### src/rtl/mips_regfile_pkg.sv
// rtl/mips_regfile_pkg.sv - shared state type, byte-lane helper and configuration limits for the GPR file
package mips_regfile_pkg;

    typedef enum logic {
        RF_CLEAR = 1'b0,
        RF_RUN   = 1'b1
    } rf_state_t;

    localparam int RF_LANE_W   = 8;
    localparam int RF_MIN_RD   = 1;
    localparam int RF_MAX_RD   = 4;
    localparam int RF_MIN_REGS = 2;

    function automatic int rf_byte_lanes(input int data_w);
        return data_w / RF_LANE_W;
    endfunction

    function automatic bit rf_cfg_ok(input int data_w, input int num_regs, input int num_rd);
        return (data_w > 0) && (data_w % RF_LANE_W == 0)
            && (num_rd >= RF_MIN_RD) && (num_rd <= RF_MAX_RD)
            && (num_regs >= RF_MIN_REGS) && ((num_regs & (num_regs - 1)) == 0);
    endfunction

endpackage

### src/rtl/mips_regfile_byte_merge.sv
// rtl/mips_regfile_byte_merge.sv - combinational byte-lane merge of a new word over an old word
module mips_regfile_byte_merge
    import mips_regfile_pkg::*;
#(
    parameter int DATA_W = 32
) (
    input  logic [DATA_W-1:0]   old_word,
    input  logic [DATA_W-1:0]   new_word,
    input  logic [DATA_W/8-1:0] byte_en,
    output logic [DATA_W-1:0]   merged
);
    localparam int NB = rf_byte_lanes(DATA_W);

    always_comb begin
        merged = old_word;
        for (int i = 0; i < NB; i++) begin
            if (byte_en[i]) begin
                merged[i*RF_LANE_W +: RF_LANE_W] = new_word[i*RF_LANE_W +: RF_LANE_W];
            end
        end
    end

endmodule

### src/rtl/mips_regfile_multi.sv
// rtl/mips_regfile_multi.sv - N-read/1-write byte-enabled GPR file with hardware clear, r0 reads zero
// Define REGFILE_BYPASS_EN to forward a same-edge write to colliding read ports.
module mips_regfile_multi
    import mips_regfile_pkg::*;
#(
    parameter int DATA_W   = 32,
    parameter int NUM_REGS = 32,
    parameter int NUM_RD   = 2
) (
    input  logic                               clk,
    input  logic                               rst,
    input  logic [NUM_RD*$clog2(NUM_REGS)-1:0] Rd_rd_addr,
    output logic [NUM_RD*DATA_W-1:0]           Rd_rd_data,
    input  logic [$clog2(NUM_REGS)-1:0]        Rd_addr,
    input  logic [DATA_W-1:0]                  Rd_in,
    input  logic [DATA_W/8-1:0]                Rd_Byte_w_en,
    output logic                               ready
);
    localparam int AW = $clog2(NUM_REGS);
    localparam logic [AW-1:0] LAST_IDX = AW'(NUM_REGS - 1);
`ifdef REGFILE_BYPASS_EN
    localparam bit BYPASS = 1'b1;
`else
    localparam bit BYPASS = 1'b0;
`endif

    generate
        if (!rf_cfg_ok(DATA_W, NUM_REGS, NUM_RD)) begin : g_bad_cfg
            $error("mips_regfile_multi: unsupported parameter set");
        end
    endgenerate

    rf_state_t state, next_state;
    logic [AW-1:0]            clr_idx;
    logic [DATA_W-1:0]        mem [NUM_REGS];
    logic [DATA_W-1:0]        wr_merged;
    logic                     wr_fire;
    logic [NUM_RD*DATA_W-1:0] rd_next;

    assign wr_fire = (state == RF_RUN) && (Rd_addr != '0) && (|Rd_Byte_w_en);

    // One merge serves both the write path and the bypass: a collision is by definition at Rd_addr.
    mips_regfile_byte_merge #(.DATA_W(DATA_W)) u_merge (
        .old_word (mem[Rd_addr]),
        .new_word (Rd_in),
        .byte_en  (Rd_Byte_w_en),
        .merged   (wr_merged)
    );

    always_ff @(posedge clk) begin
        if (rst) begin
            state <= RF_CLEAR;
        end else begin
            state <= next_state;
        end
    end

    always_comb begin
        next_state = state;
        if (state == RF_CLEAR && clr_idx == LAST_IDX) begin
            next_state = RF_RUN;
        end
    end

    // Entry 0 is never stored to; reads of address 0 are forced to zero instead.
    always_ff @(posedge clk) begin
        if (rst) begin
            clr_idx <= AW'(1);
            ready   <= 1'b0;
        end else begin
            ready <= (next_state == RF_RUN);
            if (state == RF_CLEAR && clr_idx != LAST_IDX) begin
                clr_idx <= clr_idx + AW'(1);
            end
        end
    end

    always_ff @(posedge clk) begin
        if (!rst) begin
            if (state == RF_CLEAR) begin
                mem[clr_idx] <= '0;
            end else if (wr_fire) begin
                mem[Rd_addr] <= wr_merged;
            end
        end
    end

    always_comb begin
        rd_next = '0;
        for (int k = 0; k < NUM_RD; k++) begin
            if (Rd_rd_addr[k*AW +: AW] == '0) begin
                rd_next[k*DATA_W +: DATA_W] = '0;
            end else if (BYPASS && wr_fire && Rd_rd_addr[k*AW +: AW] == Rd_addr) begin
                rd_next[k*DATA_W +: DATA_W] = wr_merged;
            end else begin
                rd_next[k*DATA_W +: DATA_W] = mem[Rd_rd_addr[k*AW +: AW]];
            end
        end
    end

    always_ff @(posedge clk) begin
        if (rst || state != RF_RUN) begin
            Rd_rd_data <= '0;
        end else begin
            Rd_rd_data <= rd_next;
        end
    end

endmodule

### config.mk
export PLATFORM = ihp-sg13g2
export DESIGN_NAME = mips_regfile_multi
export DESIGN_NICKNAME = d
export VERILOG_FILES = /design/src/rtl/mips_regfile_pkg.sv /design/src/rtl/mips_regfile_byte_merge.sv /design/src/rtl/mips_regfile_multi.sv
export SDC_FILE = /design/constraint.sdc
export NUM_CORES = 1
export LEC_CHECK = 0
export ABC_AREA = 1
export BUFFER_PORTS_ARGS = -buffer_cell sg13g2_buf_2
export CORE_ASPECT_RATIO = 0.9
export CORE_MARGIN = 20
export CORE_UTILIZATION = 30
export CTS_CLUSTER_SIZE = 4
export DETAILED_ROUTE_END_ITERATION = 8
export SLEW_MARGIN = 0
export SYNTH_ARGS = -nofsm -noshare
export SYNTH_HDL_FRONTEND = slang
export SYNTH_HIERARCHICAL = 1
export SYNTH_SLANG_ARGS = --single-unit
### constraint.sdc
create_clock -name clk -period 5.8 [get_ports clk]
set_clock_uncertainty 0.1 [all_clocks]
set_input_delay 1.74 -clock clk [delete_from_list [all_inputs] [get_ports clk]]
set_output_delay 1.74 -clock clk [all_outputs]
set_load 0.01 [all_outputs]
; ---- Yosys cells after proc, flatten, opt, wreduce, memory -nomap -nowiden
; Memories as Yosys holds them, arrays and structs flattened. A register that Yosys moved wholly into a read port is not among the register bits.
; Index checks and enable logic that the tools add are counted.
[op_classes]
add_sub_neg = 1
eq_ne = 6
n_mux = 14
bitwise_logic = 1
reduce_logical = 16
[ops]
columns = op, count
row1 = $mux 32, 1
row2 = $mux 8, 4
row3 = $reduce_or 32->1, 1
row4 = $logic_not 5->1, 2
row5 = $reduce_and 2->1, 4
row6 = $mux 1, 7
row7 = $add 5x1->5 const B, 1
row8 = $eq 5x5->1 const B, 1
row9 = $mux 5, 1
row10 = $ne 5x5->1 const B, 1
row11 = $reduce_bool 5->1, 1
row12 = $logic_and 1x1->1, 4
row13 = $mux 4, 1
row14 = $ne 1x1->1 const B, 4
row15 = $reduce_or 2->1, 2
row16 = $reduce_or 4->1, 1
row17 = $logic_or 1x1->1, 1
row18 = $not 1->1, 1
[word_totals]
regBits = 6
ramBits = 1024
inputBits = 53
wordCells = 41
memories = 1
[memory_table]
columns = memory, depth, word_bits, rd, rd_ports_with_merged_regs, write_ports, line
row1 = mem, 32, 32, 2, 2, 1, mips_regfile_multi.sv:35  ; logic [DATA_W-1:0] mem [NUM_REGS];

; ---- Longest topological paths before layout
; Gate-level depths: netlist of run 1.
[logic_depth]
depth_word = 10
mapped_depth = 19
ltp_nobuf = 13

; ---- Modules after synthesis
; The synthesis of run 1 kept the hierarchy.
[by_module_without_submodules]
columns = mod, n_inst, cells_per_inst, area_each_um2
row1 = mips_regfile_multi, 1, 11027, 141560.1
row2 = mips_regfile_byte_merge, 1, 104, 1248.3

; ---- Least setup slack after synthesis of run 1
; Ideal clock, no wire load.
[synth_path]
path_type = input to register
start = input port Rd_addr[1]
end = memory mem[7][3]
arrival_time_ps = 3168
setup_slack_ps = 2414
stages = 17
n_path_buf = 7
path_cell_list = buf_4 > inv_1 > buf_2 > buf_1 > buf_2 > buf_2 > a21oi_1 > a22oi_1 > a21o_1 > a22oi_1 > nand2_2 > nand2_2 > nor2b_1 > buf_1 > buf_1 > nand3_1 > nand2_1
[synth_between]
elab_chain_cells = 10
word_cells_on_any_way = 15
cone_classes = mux (7) / reduce/logical (8)
[synth_rtl]
columns = element, line
row1 = "start, declared", mips_regfile_multi.sv:14  ; input logic [$clog2(NUM_REGS)-1:0] Rd_addr,
row2 = $reduce_bool 5->1, mips_regfile_multi.sv:40  ; assign wr_fire = (state == RF_RUN) && (Rd_addr != '0) && (|Rd_Byte_w_en);
row3 = $logic_and 1x1->1 (2 in a row), mips_regfile_multi.sv:40
row4 = $mux 1, mips_regfile_multi.sv:82  ; end else if (wr_fire) begin
row5 = $mux 1, mips_regfile_multi.sv:80  ; if (state == RF_CLEAR) begin
row6 = $mux 1, mips_regfile_multi.sv:79  ; if (!rst) begin
row7 = $mux 1 (not written as such), mips_regfile_multi.sv:83  ; mem[Rd_addr] <= wr_merged;
row8 = $reduce_and 2->1 (no line), -
row9 = $reduce_or 32->1 (no line), -
row10 = "$mux 32 (no line), or another cell as far along", -
row11 = "end, declared", mips_regfile_multi.sv:35
; Parallel ways exist; a longest one is shown, timed or not.

; ---- Worst setup path in the final report of run 1
[layout_path]
start = input port Rd_addr[2]
end = memory mem[30][31]
; The elaborated chain is that of the path after synthesis.

==> results.tsv, run 1 <==
metric	value	unit
status	finished, final reports clean	
Gate Count Post-Synth	11131	
initial drt markers	7673	
Final HPWL DP	373800	µm
largest net degree at the start of global routing	9	
Root Buffer	buf_16	
Critical Path End Type	flop	
slowest CP cell	nor2b_1	
CTS tree	done	
clk sinks	1094	
multi-input combinational cell area	0.06673	mm²
share of cells above drive strength 1	0.06050	
Final #Nets	12587	
Final TNS setup	0	ps
Synth top cells by count	2623 x nand2_1, 1350 x a21oi_1, 1225 x o21ai_1	
Worst R2R Setup Slack	2420	ps
Fill cells	31065	
worst endpoint required time	6000	ps
CP cell instances	buf_2 -> inv_1 -> buf_2 -> buf_2 -> buf_1 -> buf_1 -> buf_1 -> o21ai_1 -> o21ai_1 -> o21ai_1 -> a21oi_1 -> nor2b_1 -> nor2_1 -> nand2_2 -> nand2_2 -> nor2b_1 -> buf_1 -> buf_1 -> nand3_1 -> nand2_1	
Area growth, synth to finish	13.45	%
Critical Path Fanout Max	8	
hold buffer count at CTS	0	
RSZ-0062 raised after global routing	false	
Routability Congestion	0.5561	
# DRC	0	
detailed-route vias per instance	6.676	
most frequent CP cell	buf_1	
register area share after synthesis	0.3753	
I/O pin total	118	
vias in the first global route	77744	
dpl cell area	0.1442	mm²
Max Root-Sink Buffers	4	
syn_area_per_cell	12.83	µm²
CORE AREA	0.4725	mm²
Slew @ Worst Pin	930.7	ps
reg-to-reg endpoint	mem[15][28]	
Tap Count	0	
Layout Utilization	0.3429	
TritonCTS Buffers	347	
Initial Util	0.3023	
Final Max Slew Viols	0	
Die H	694.6	µm
top cell type by total area after synthesis	dfrbpq_1	
Final Hold Fails	0	
HP Class	flop to flop	
die area	0.5330	mm²
Syn. warnings	4	
IR drop worst, VDD	6615	µV
die width	767.3	µm
R2R Path Start	ready	
Post-CTS Setup Bufs	0	
Synth Flop Type	dfrbpq_1	
Routed WL per cell	38.59	µm
Mapped Area	0.1428	mm²
max-cap viol count	0	
WL Metal2	196600	µm
Pwr per Cell Area	156.2	mW/mm²
clock latency reported for the late side of the worst-skew pair	430	ps
cell area after layout	0.1620	mm²
via count	83979	
diode count	0	
Worst Path Arrival	5000	ps
Area contributors post-synth	dfrbpq_1 38%, nand2_1 13%, a21oi_1 8.6%	
final worst setup slack	1001	ps
Cell variety after synth	32	
worst stage delay on the critical path	380	ps
Yosys top cell area share	0.3753	
GRT Total Usage	0.1121	
first-pass GRT wire length	672200	µm
relative slew slack	0.6288	
Overall Power	25.32	mW
Total Routed Length	485500	µm
Worst Reg-to-Reg Cells	13	
grt ovf	0	
number of port buffers	117	
antenna violations before repair	7	
register bit total from synthesis	1094	
max-fanout violation count	0	
Max Clk Rate	208.4	MHz
H-tree depth	6	
Startpoint Class	input port	
Pre-Repair DR Iteration Count	5	
Worst setup endpoint	mem[30][31]	
Post-CTS Resized	0	
Period minus WS final	4799	ps
area occupied by registers	0.05359	mm²
CP Class	input port to flop	
Metal3 WL	236500	µm
fin crit share	0.8274	
count leader, synth	nand2_1	
final setup violation count	0	
Metal4 wire length	43600	µm
Leakage	20190	nW
Rows	172	
Place WS	694.0	ps
Critical path origin	Rd_addr[2]	
Reg clk slew, reported paths	20	ps
antenna viol nets, final	0	
area by class of cell:
| cell class | instances | area share |
|---|---|---|
| clock buffers | 393 | 0.1100 |
| clock inverters | 1 | 0.00004479 |
| inverters | 564 | 0.01980 |
| multi-input cells | 7766 | 0.4118 |
| flip-flops and latches | 1094 | 0.3307 |
| tie cells | 1094 | 0.04900 |
| repair buffers | 1667 | 0.07860 |
critical path: cells and delay by family:
family	cells	cell delay [ps]
buffers and inverters	9	1890
and+or+nand+nor	7	940
AOI/OAI and AO/OA	4	420
layout by cell type, fill, tap and decap left out, drive strengths merged, types with 2 or more instances in the layout:
cell    netlist  final
a21oi      1352   1352
a221oi        7      7
or2           3      3
mux2          4      4
nand2b      130    130
nor3        184    184
inv         564    565
nand2      2730   2730
tiehi         1   1094
dfrbpq     1094   1094
o21ai      1225   1225
nand3      1133   1133
a21o         48     48
buf        1706   2060
nor2b       304    304
nor2        177    177
a22oi       465    465
and2          2      2
sequential cells by signal, summed over array words and instances (netlist names):
| signal | cells |
|---|---|
| clr_idx | 5 |
| mem | 1024 |
| Rd_rd_data | 64 |
| ready | 1 |
metal layers:
metal	up-vias	part of all wire	GRT usage
Metal5	-	0.018	0.004438
Metal4	505	0.090	0.008476
Metal3	5404	0.49	0.2031
Metal2	38878	0.40	0.2347
Metal1	39192	-	-
kinds of logic after synthesis:
family / synth area share
AO/OA/AOI/OAI: 0.2041
XOR/XNOR: 0.0001016
buffers and inverters: 0.1575
multiplexers: 0.0005082
AND/OR/NAND/NOR: 0.2624
flip-flops: 0.3753
other: 0.00005082
worst min-delay path by stage:
stage / cells past startpoint / slack (ps) / end / start
final: 2 / 180 / mem[25][2] / mem[25][2]
after floorplan: 2 / 160 / mem[17][29] / mem[17][29]
after CTS: 2 / 180 / mem[9][7] / mem[9][7]
after global placement: 2 / 180 / mem[7][2] / mem[7][2]
after global routing: 2 / 190 / mem[19][17] / mem[19][17]
after detailed placement: 2 / 180 / mem[13][3] / mem[13][3]
report_power, final:
part | switching [mW] | internal (mW)
Combinational | 1.17 | 0.354
Sequential | 0.0168 | 10.3
Clock | 3.68 | 9.81
through the flow:
step | cells | hold slack [ps]
after global routing | 12579 | 191.5
final | 12579 | 183.8
after CTS | 12579 | 184.8
after floorplan | 12224 | 164.3
after detailed placement | 12185 | 178.1
after global placement | 12185 | 175.4
No activity file was read; power rests on OpenSTA's default activity.
==> run 2, diff against run 1 <==
- ABC_AREA: 1 -> 0
- clock period: 5.8 -> 4.94 ns (I/O delays scaled with it)
==> results.tsv, run 2 <==
metric	value	unit
CORE AREA	0.3991	mm²
Area contributors post-synth	dfrbpq_1 44%, mux4_1 25%, mux2_1 20%	
Worst R2R Setup Slack	2180	ps
hold buffer count at CTS	0	
I/O pin total	118	
Biggest register	mem	
fin crit share	0.8037	
count leader, synth	mux2_1	
CP top delay family	simple AND/OR/NAND/NOR gates	
Leakage	16950	nW
Crit path buffers/inverters	3	
sequential share of power	0.409	
hold_ws	199.2	ps
Post-CTS Resized	0	
Layout Utilization	0.3674	
worst stage delay on the critical path	940	ps
Routed WL per cell	52.10	µm
Total Routed Length	326900	µm
relative slew slack	0.5658	
Startpoint Class	input port	
Final #Nets	6280	
Critical Path End Type	flop	
sw power	4.839	mW
Pwr per Cell Area	201.2	mW/mm²
Final Hold Fails	0	
IR drop worst, VDD	4533	µV
Root Buffer	buf_16	
final setup violation count	0	
Syn. warnings	4	
detailed-route vias per instance	7.243	
Area growth, synth to finish	21.48	%
max-fanout violation count	1	
status	finished, violations left	
CP Class	input port to flop	
max-cap viol count	0	
biggest regs	mem: 1024 flops, Rd_rd_data: 64 flops, clr_idx: 5 flops	
Synth top cells by count	1318 x mux2_1, 1094 x dfrbpq_1, 777 x mux4_1	
Sw Share	0.1640	
syn_area_per_cell	27.04	µm²
Rows	158	
register bit total from synthesis	1094	
highest-count cells in the layout ignoring fill and taps	1318 x mux2_1, 1094 x dfrbpq_1, 1094 x tiehi, 777 x mux4_1, 637 x buf_1	
CP cell instances	buf_2 -> buf_1 -> or4_1 -> nand2b_1 -> a22oi_1 -> nand3_1 -> buf_1 -> mux2_1	
Post-Layout Cell Count	6275	
number of port buffers	117	
Initial Util	0.3025	
Period minus WS final	3970	ps
Post-CTS Setup Bufs	0	
CTS tree	done	
die area	0.4547	mm²
Die H	641.7	µm
Yosys top cell area share	0.4441	
register area share after synthesis	0.4441	
vias in the first global route	46856	
worst endpoint required time	5160	ps
Slew @ Worst Pin	1089	ps
RSZ-0062 raised after global routing	false	
Largest register FFs	1024	
Synth Flop Type	dfrbpq_1	
Max Root-Sink Buffers	4	
GRT Total Usage	0.08962	
clk sinks	1094	
initial drt markers	2906	
slowest CP cell	nand3_1	
Routability Congestion	0.4792	
Max Clk Rate	251.9	MHz
top cell type by total area after synthesis	dfrbpq_1	
Place WS	621.7	ps
H-tree depth	6	
Final Max Slew Viols	0	
Logic pwr share	0.051	
Reg clk slew, reported paths	20	ps
share of cells above drive strength 1	0.1036	
TritonCTS Buffers	355	
first-pass GRT wire length	449800	µm
HP Class	flop to flop	
failing checks	fanout limit	
Pre-Repair DR Iteration Count	5	
antenna viol nets, final	0	
most frequent CP cell	buf_1	
Int Power	24.65	mW
Final HPWL DP	244200	µm
antenna violations before repair	14	
via count	45447	
largest net degree at the start of global routing	17	
Final TNS setup	0	ps
clock share of power	0.540	
most common cell after layout, fill and taps aside	mux2_1	
grt ovf	0	
clock latency reported for the late side of the worst-skew pair	460	ps
# DRC	0	
Cell variety after synth	34	
final worst setup slack	969.6	ps
placed insts	5870	
Critical Path Fanout Max	8	
die width	708.6	µm
Worst Path Arrival	4190	ps
Mapped Area	0.1207	mm²
Tap Count	0	
Gate Count Post-Synth	4464	
## run 2: changes by cell type in the layout (fill, tap and decap cells not counted), moves of 349 or more
cell,before,now
a21oi_1,1350,6
inv_1,556,9
mux4_1,0,777
nand3_1,1133,16
mux2_1,4,1318
nand2_1,2623,97
a22oi_1,465,116
o21ai_1,1225,110
buf_1,1430,637
## run 2: power groups by stage
stage                     clock, mW  sequential [mW]  combinational (mW)
after detailed placement          0             12.1                1.49
after floorplan                   0             12.1                1.19
after CTS                      15.9             12.1                1.49
final                          15.9             12.1                1.51
after global routing           16.3             12.1                1.58
after global placement            0             12.1                1.49
## run 2: per-layer routing
| metal | global-route usage | wire, µm | vias up |
|---|---|---|---|
| Metal3 | 0.1498 | 149600 | 1474 |
| Metal1 | - | - | 21611 |
| Metal5 | 0 | 413 | - |
| Metal2 | 0.2085 | 161300 | 22314 |
| Metal4 | 0.005517 | 15650 | 48 |
## run 2: worst reg2reg max path, stage delays in order (launching register included)
cell and delay [ps]:
dfrbpq_1 190, buf_1 160, nand3b_1 180, nand2b_1 150
a22oi_1 270, nand3_1 940, buf_1 440, mux2_1 210
## run 2: final timing paths
kind / from / to / cells past startpoint
worst min-delay path: mem[0][4] / mem[0][4] / 1
worst max register to register: ready / mem[11][18] / 7
worst min register to register: mem[0][4] / mem[0][4] / 1
worst max-delay path: Rd_Byte_w_en[1] / mem[11][18] / 8
## run 2: stage by stage
step / total power, mW / area (µm²)
2_1_floorplan: 13.33 / 128600
3_3_place_gp: 13.62 / 128400
3_5_place_dp: 13.63 / 128400
4_1_cts: 29.45 / 146600
5_1_grt: 29.98 / 146600
6_report: 29.50 / 146600
## run 2: area by class of cell
cell class	count	area [µm²]
fillers	23525	252400
inverters	10	56.25
clock buffers	401	18190
multi-input cells	2792	59910
flip-flops and latches	1094	53590
clock inverters	1	7.258
repair buffers	880	6907
tie cells	1094	7940
diodes	3	16.33
## run 2: cells by family (layout without fill, tap and decap cells)
kind of cell	Yosys count	in the layout	synth area share
AOI/OAI and AO/OA	259	259	0.02236
xor gates and xnor gates	3	3	0.0003608
buffers and inverters	577	1292	0.05953
DFF	1094	1094	0.4441
muxes	2095	2095	0.4434
other	1	1097	0.00006013
and+or+nand+nor	435	435	0.03017
==> run 3, diff against run 2 <==
- ABC_AREA: 0 -> 1
- clock period: 4.94 -> 3.8 ns (I/O delays scaled with it)
==> results.tsv, run 3 (synthesis gave the netlist of run 1 again) <==
metric	value	unit
status	finished, violations left	
failing checks	fanout limit	
RSZ-0062 raised after global routing	false	
Sw Share	0.1922	
TritonCTS Buffers	347	
via count	85071	
Critical Path Fanout Max	8	
Leakage	19960	nW
biggest regs	mem: 1024 flops, Rd_rd_data: 64 flops, clr_idx: 5 flops	
CP cell instances	buf_2 -> nor2_1 -> buf_1 -> buf_2 -> buf_1 -> a22oi_1 -> a21oi_1 -> nor3_1 -> a22oi_1 -> nand2_2 -> nand2_2 -> nor2b_1 -> buf_1 -> nand3_1 -> nand2_1	
H-tree depth	6	
Critical Path End Type	flop	
final setup violation count	0	
Layout Utilization	0.3545	
Die H	694.6	µm
most common cell after layout, fill and taps aside	nand2_1	
Total Routed Length	493200	µm
CP Class	input port to flop	
Crit path buffers/inverters	5	
highest-count cells in the layout ignoring fill and taps	2623 x nand2_1, 1350 x a21oi_1, 1225 x o21ai_1, 1211 x buf_1, 1133 x nand3_1	
clock share of power	0.531	
Logic pwr share	0.065	
initial drt markers	7599	
Final HPWL DP	382100	µm
die width	767.3	µm
Root Buffer	buf_16	
sequential share of power	0.405	
share of cells above drive strength 1	0.09876	
Routability Congestion	0.5614	
detailed-route vias per instance	6.607	
Pre-Repair DR Iteration Count	7	
cell area after layout	0.1675	mm²
Final Hold Fails	0	
Biggest register	mem	
antenna viol nets, final	0	
Period minus WS final	3566	ps
grt ovf	0	
worst endpoint required time	4000	ps
HP Start	mem[14][11]	
final worst setup slack	234.3	ps
slowest CP cell	nor2b_1	
Rows	172	
Pwr per Cell Area	231.6	mW/mm²
I/O pin total	118	
hold buffer count at CTS	0	
dpl cell area	0.1496	mm²
max-fanout violation count	1	
Worst Path Arrival	3770	ps
Max Root-Sink Buffers	4	
Largest register FFs	1024	
R2R Path Start	ready	
Post-CTS Setup Bufs	0	
vias in the first global route	79123	
Slew @ Worst Pin	835.5	ps
Final Max Slew Viols	0	
Routed WL per cell	38.30	µm
most frequent CP cell	buf_1	
Critical path origin	Rd_addr[0]	
GRT Total Usage	0.1138	
Int Power	31.31	mW
max-cap viol count	0	
clock latency reported for the late side of the worst-skew pair	440	ps
Fill cells	30854	
Worst R2R Setup Slack	1020	ps
hold_ws	180.8	ps
Overall Power	38.79	mW
Final #Nets	12878	
Post-CTS Resized	0	
first-pass GRT wire length	681400	µm
HP Class	flop to flop	
Reg clk slew, reported paths	20	ps
number of port buffers	117	
CORE AREA	0.4725	mm²
antenna violations before repair	6	
Initial Util	0.3023	
fin crit share	0.9383	
clk sinks	1094	
# DRC	0	
CTS tree	done	
largest net degree at the start of global routing	9	
Max Clk Rate	280.4	MHz
worst stage delay on the critical path	390	ps
Startpoint Class	input port	
relative slew slack	0.6668	
CP top delay family	simple AND/OR/NAND/NOR gates	
Place WS	-98.79	ps
Area growth, synth to finish	17.26	%
Tap Count	0	
sw power	7.456	mW
die area	0.5330	mm²
IR drop worst, VDD	26060	µV
==> run 3: cell types whose count changed in the layout (fill, tap and decap cells not counted), moves of 574 or more <==
cell	previous run	this run
nand2_1	97	2623
a21oi_1	6	1350
mux2_1	1318	4
nand3_1	16	1133
o21ai_1	110	1225
mux4_1	777	0
buf_1	637	1211
==> run 3: cell type report <==
cell class | count | area [µm²] | share of cell area
multi-input cells | 7766 | 66730 | 0.3984
flip-flops and latches | 1094 | 53590 | 0.3200
repair buffers | 1958 | 18140 | 0.1083
clock buffers | 393 | 17830 | 0.1064
tie cells | 1094 | 7940 | 0.04741
inverters | 564 | 3208 | 0.01915
diodes | 5 | 27.22 | 0.0001625
clock inverters | 1 | 7.258 | 0.00004334
==> run 3: metrics by stage <==
| stage | instances | TNS, ps |
|---|---|---|
| finish | 12875 | 0 |
| global route | 12870 | 0 |
| CTS | 12870 | 0 |
| detailed placement | 12476 | -4011 |
| global placement | 12475 | -3498 |
| floorplan | 12224 | 0 |
==> run 3: worst reg2reg max path: stages (launching register included) <==
cell and delay, ps:
dfrbpq_1 310, nand2_2 230, a21oi_2 160, nand2_2 70
buf_1 160, buf_2 190, a21oi_2 130, nand2_2 80
nor2_2 360, nand2_2 510, buf_1 240, nand2_1 70
nand2_1 50
==> run 3: power by group through the flow <==
| stage | Combinational [mW] | Sequential (mW) | Clock (mW) |
|---|---|---|---|
| 4_1_cts | 2.39 | 15.7 | 20.4 |
| 3_3_place_gp | 2.37 | 15.8 | 0 |
| 5_1_grt | 2.65 | 15.7 | 21.0 |
| 3_5_place_dp | 2.38 | 15.8 | 0 |
| 6_report | 2.50 | 15.7 | 20.6 |
| 2_1_floorplan | 1.54 | 15.8 | 0 |
==> run 3: worst paths after layout <==
check	to	cells past startpoint
max	mem[24][20]	15
min	mem[14][11]	2
max reg2reg	mem[13][19]	12
min reg2reg	mem[14][11]	2
==> run 3: layer usage <==
layer / GRT usage / routed length, µm / vias up
Metal2: 0.2381 / 200300 / 39434
Metal3: 0.2059 / 240200 / 5402
Metal5: 0.004237 / 7753 / -
Metal4: 0.009214 / 44810 / 423
Metal1: - / - / 39812
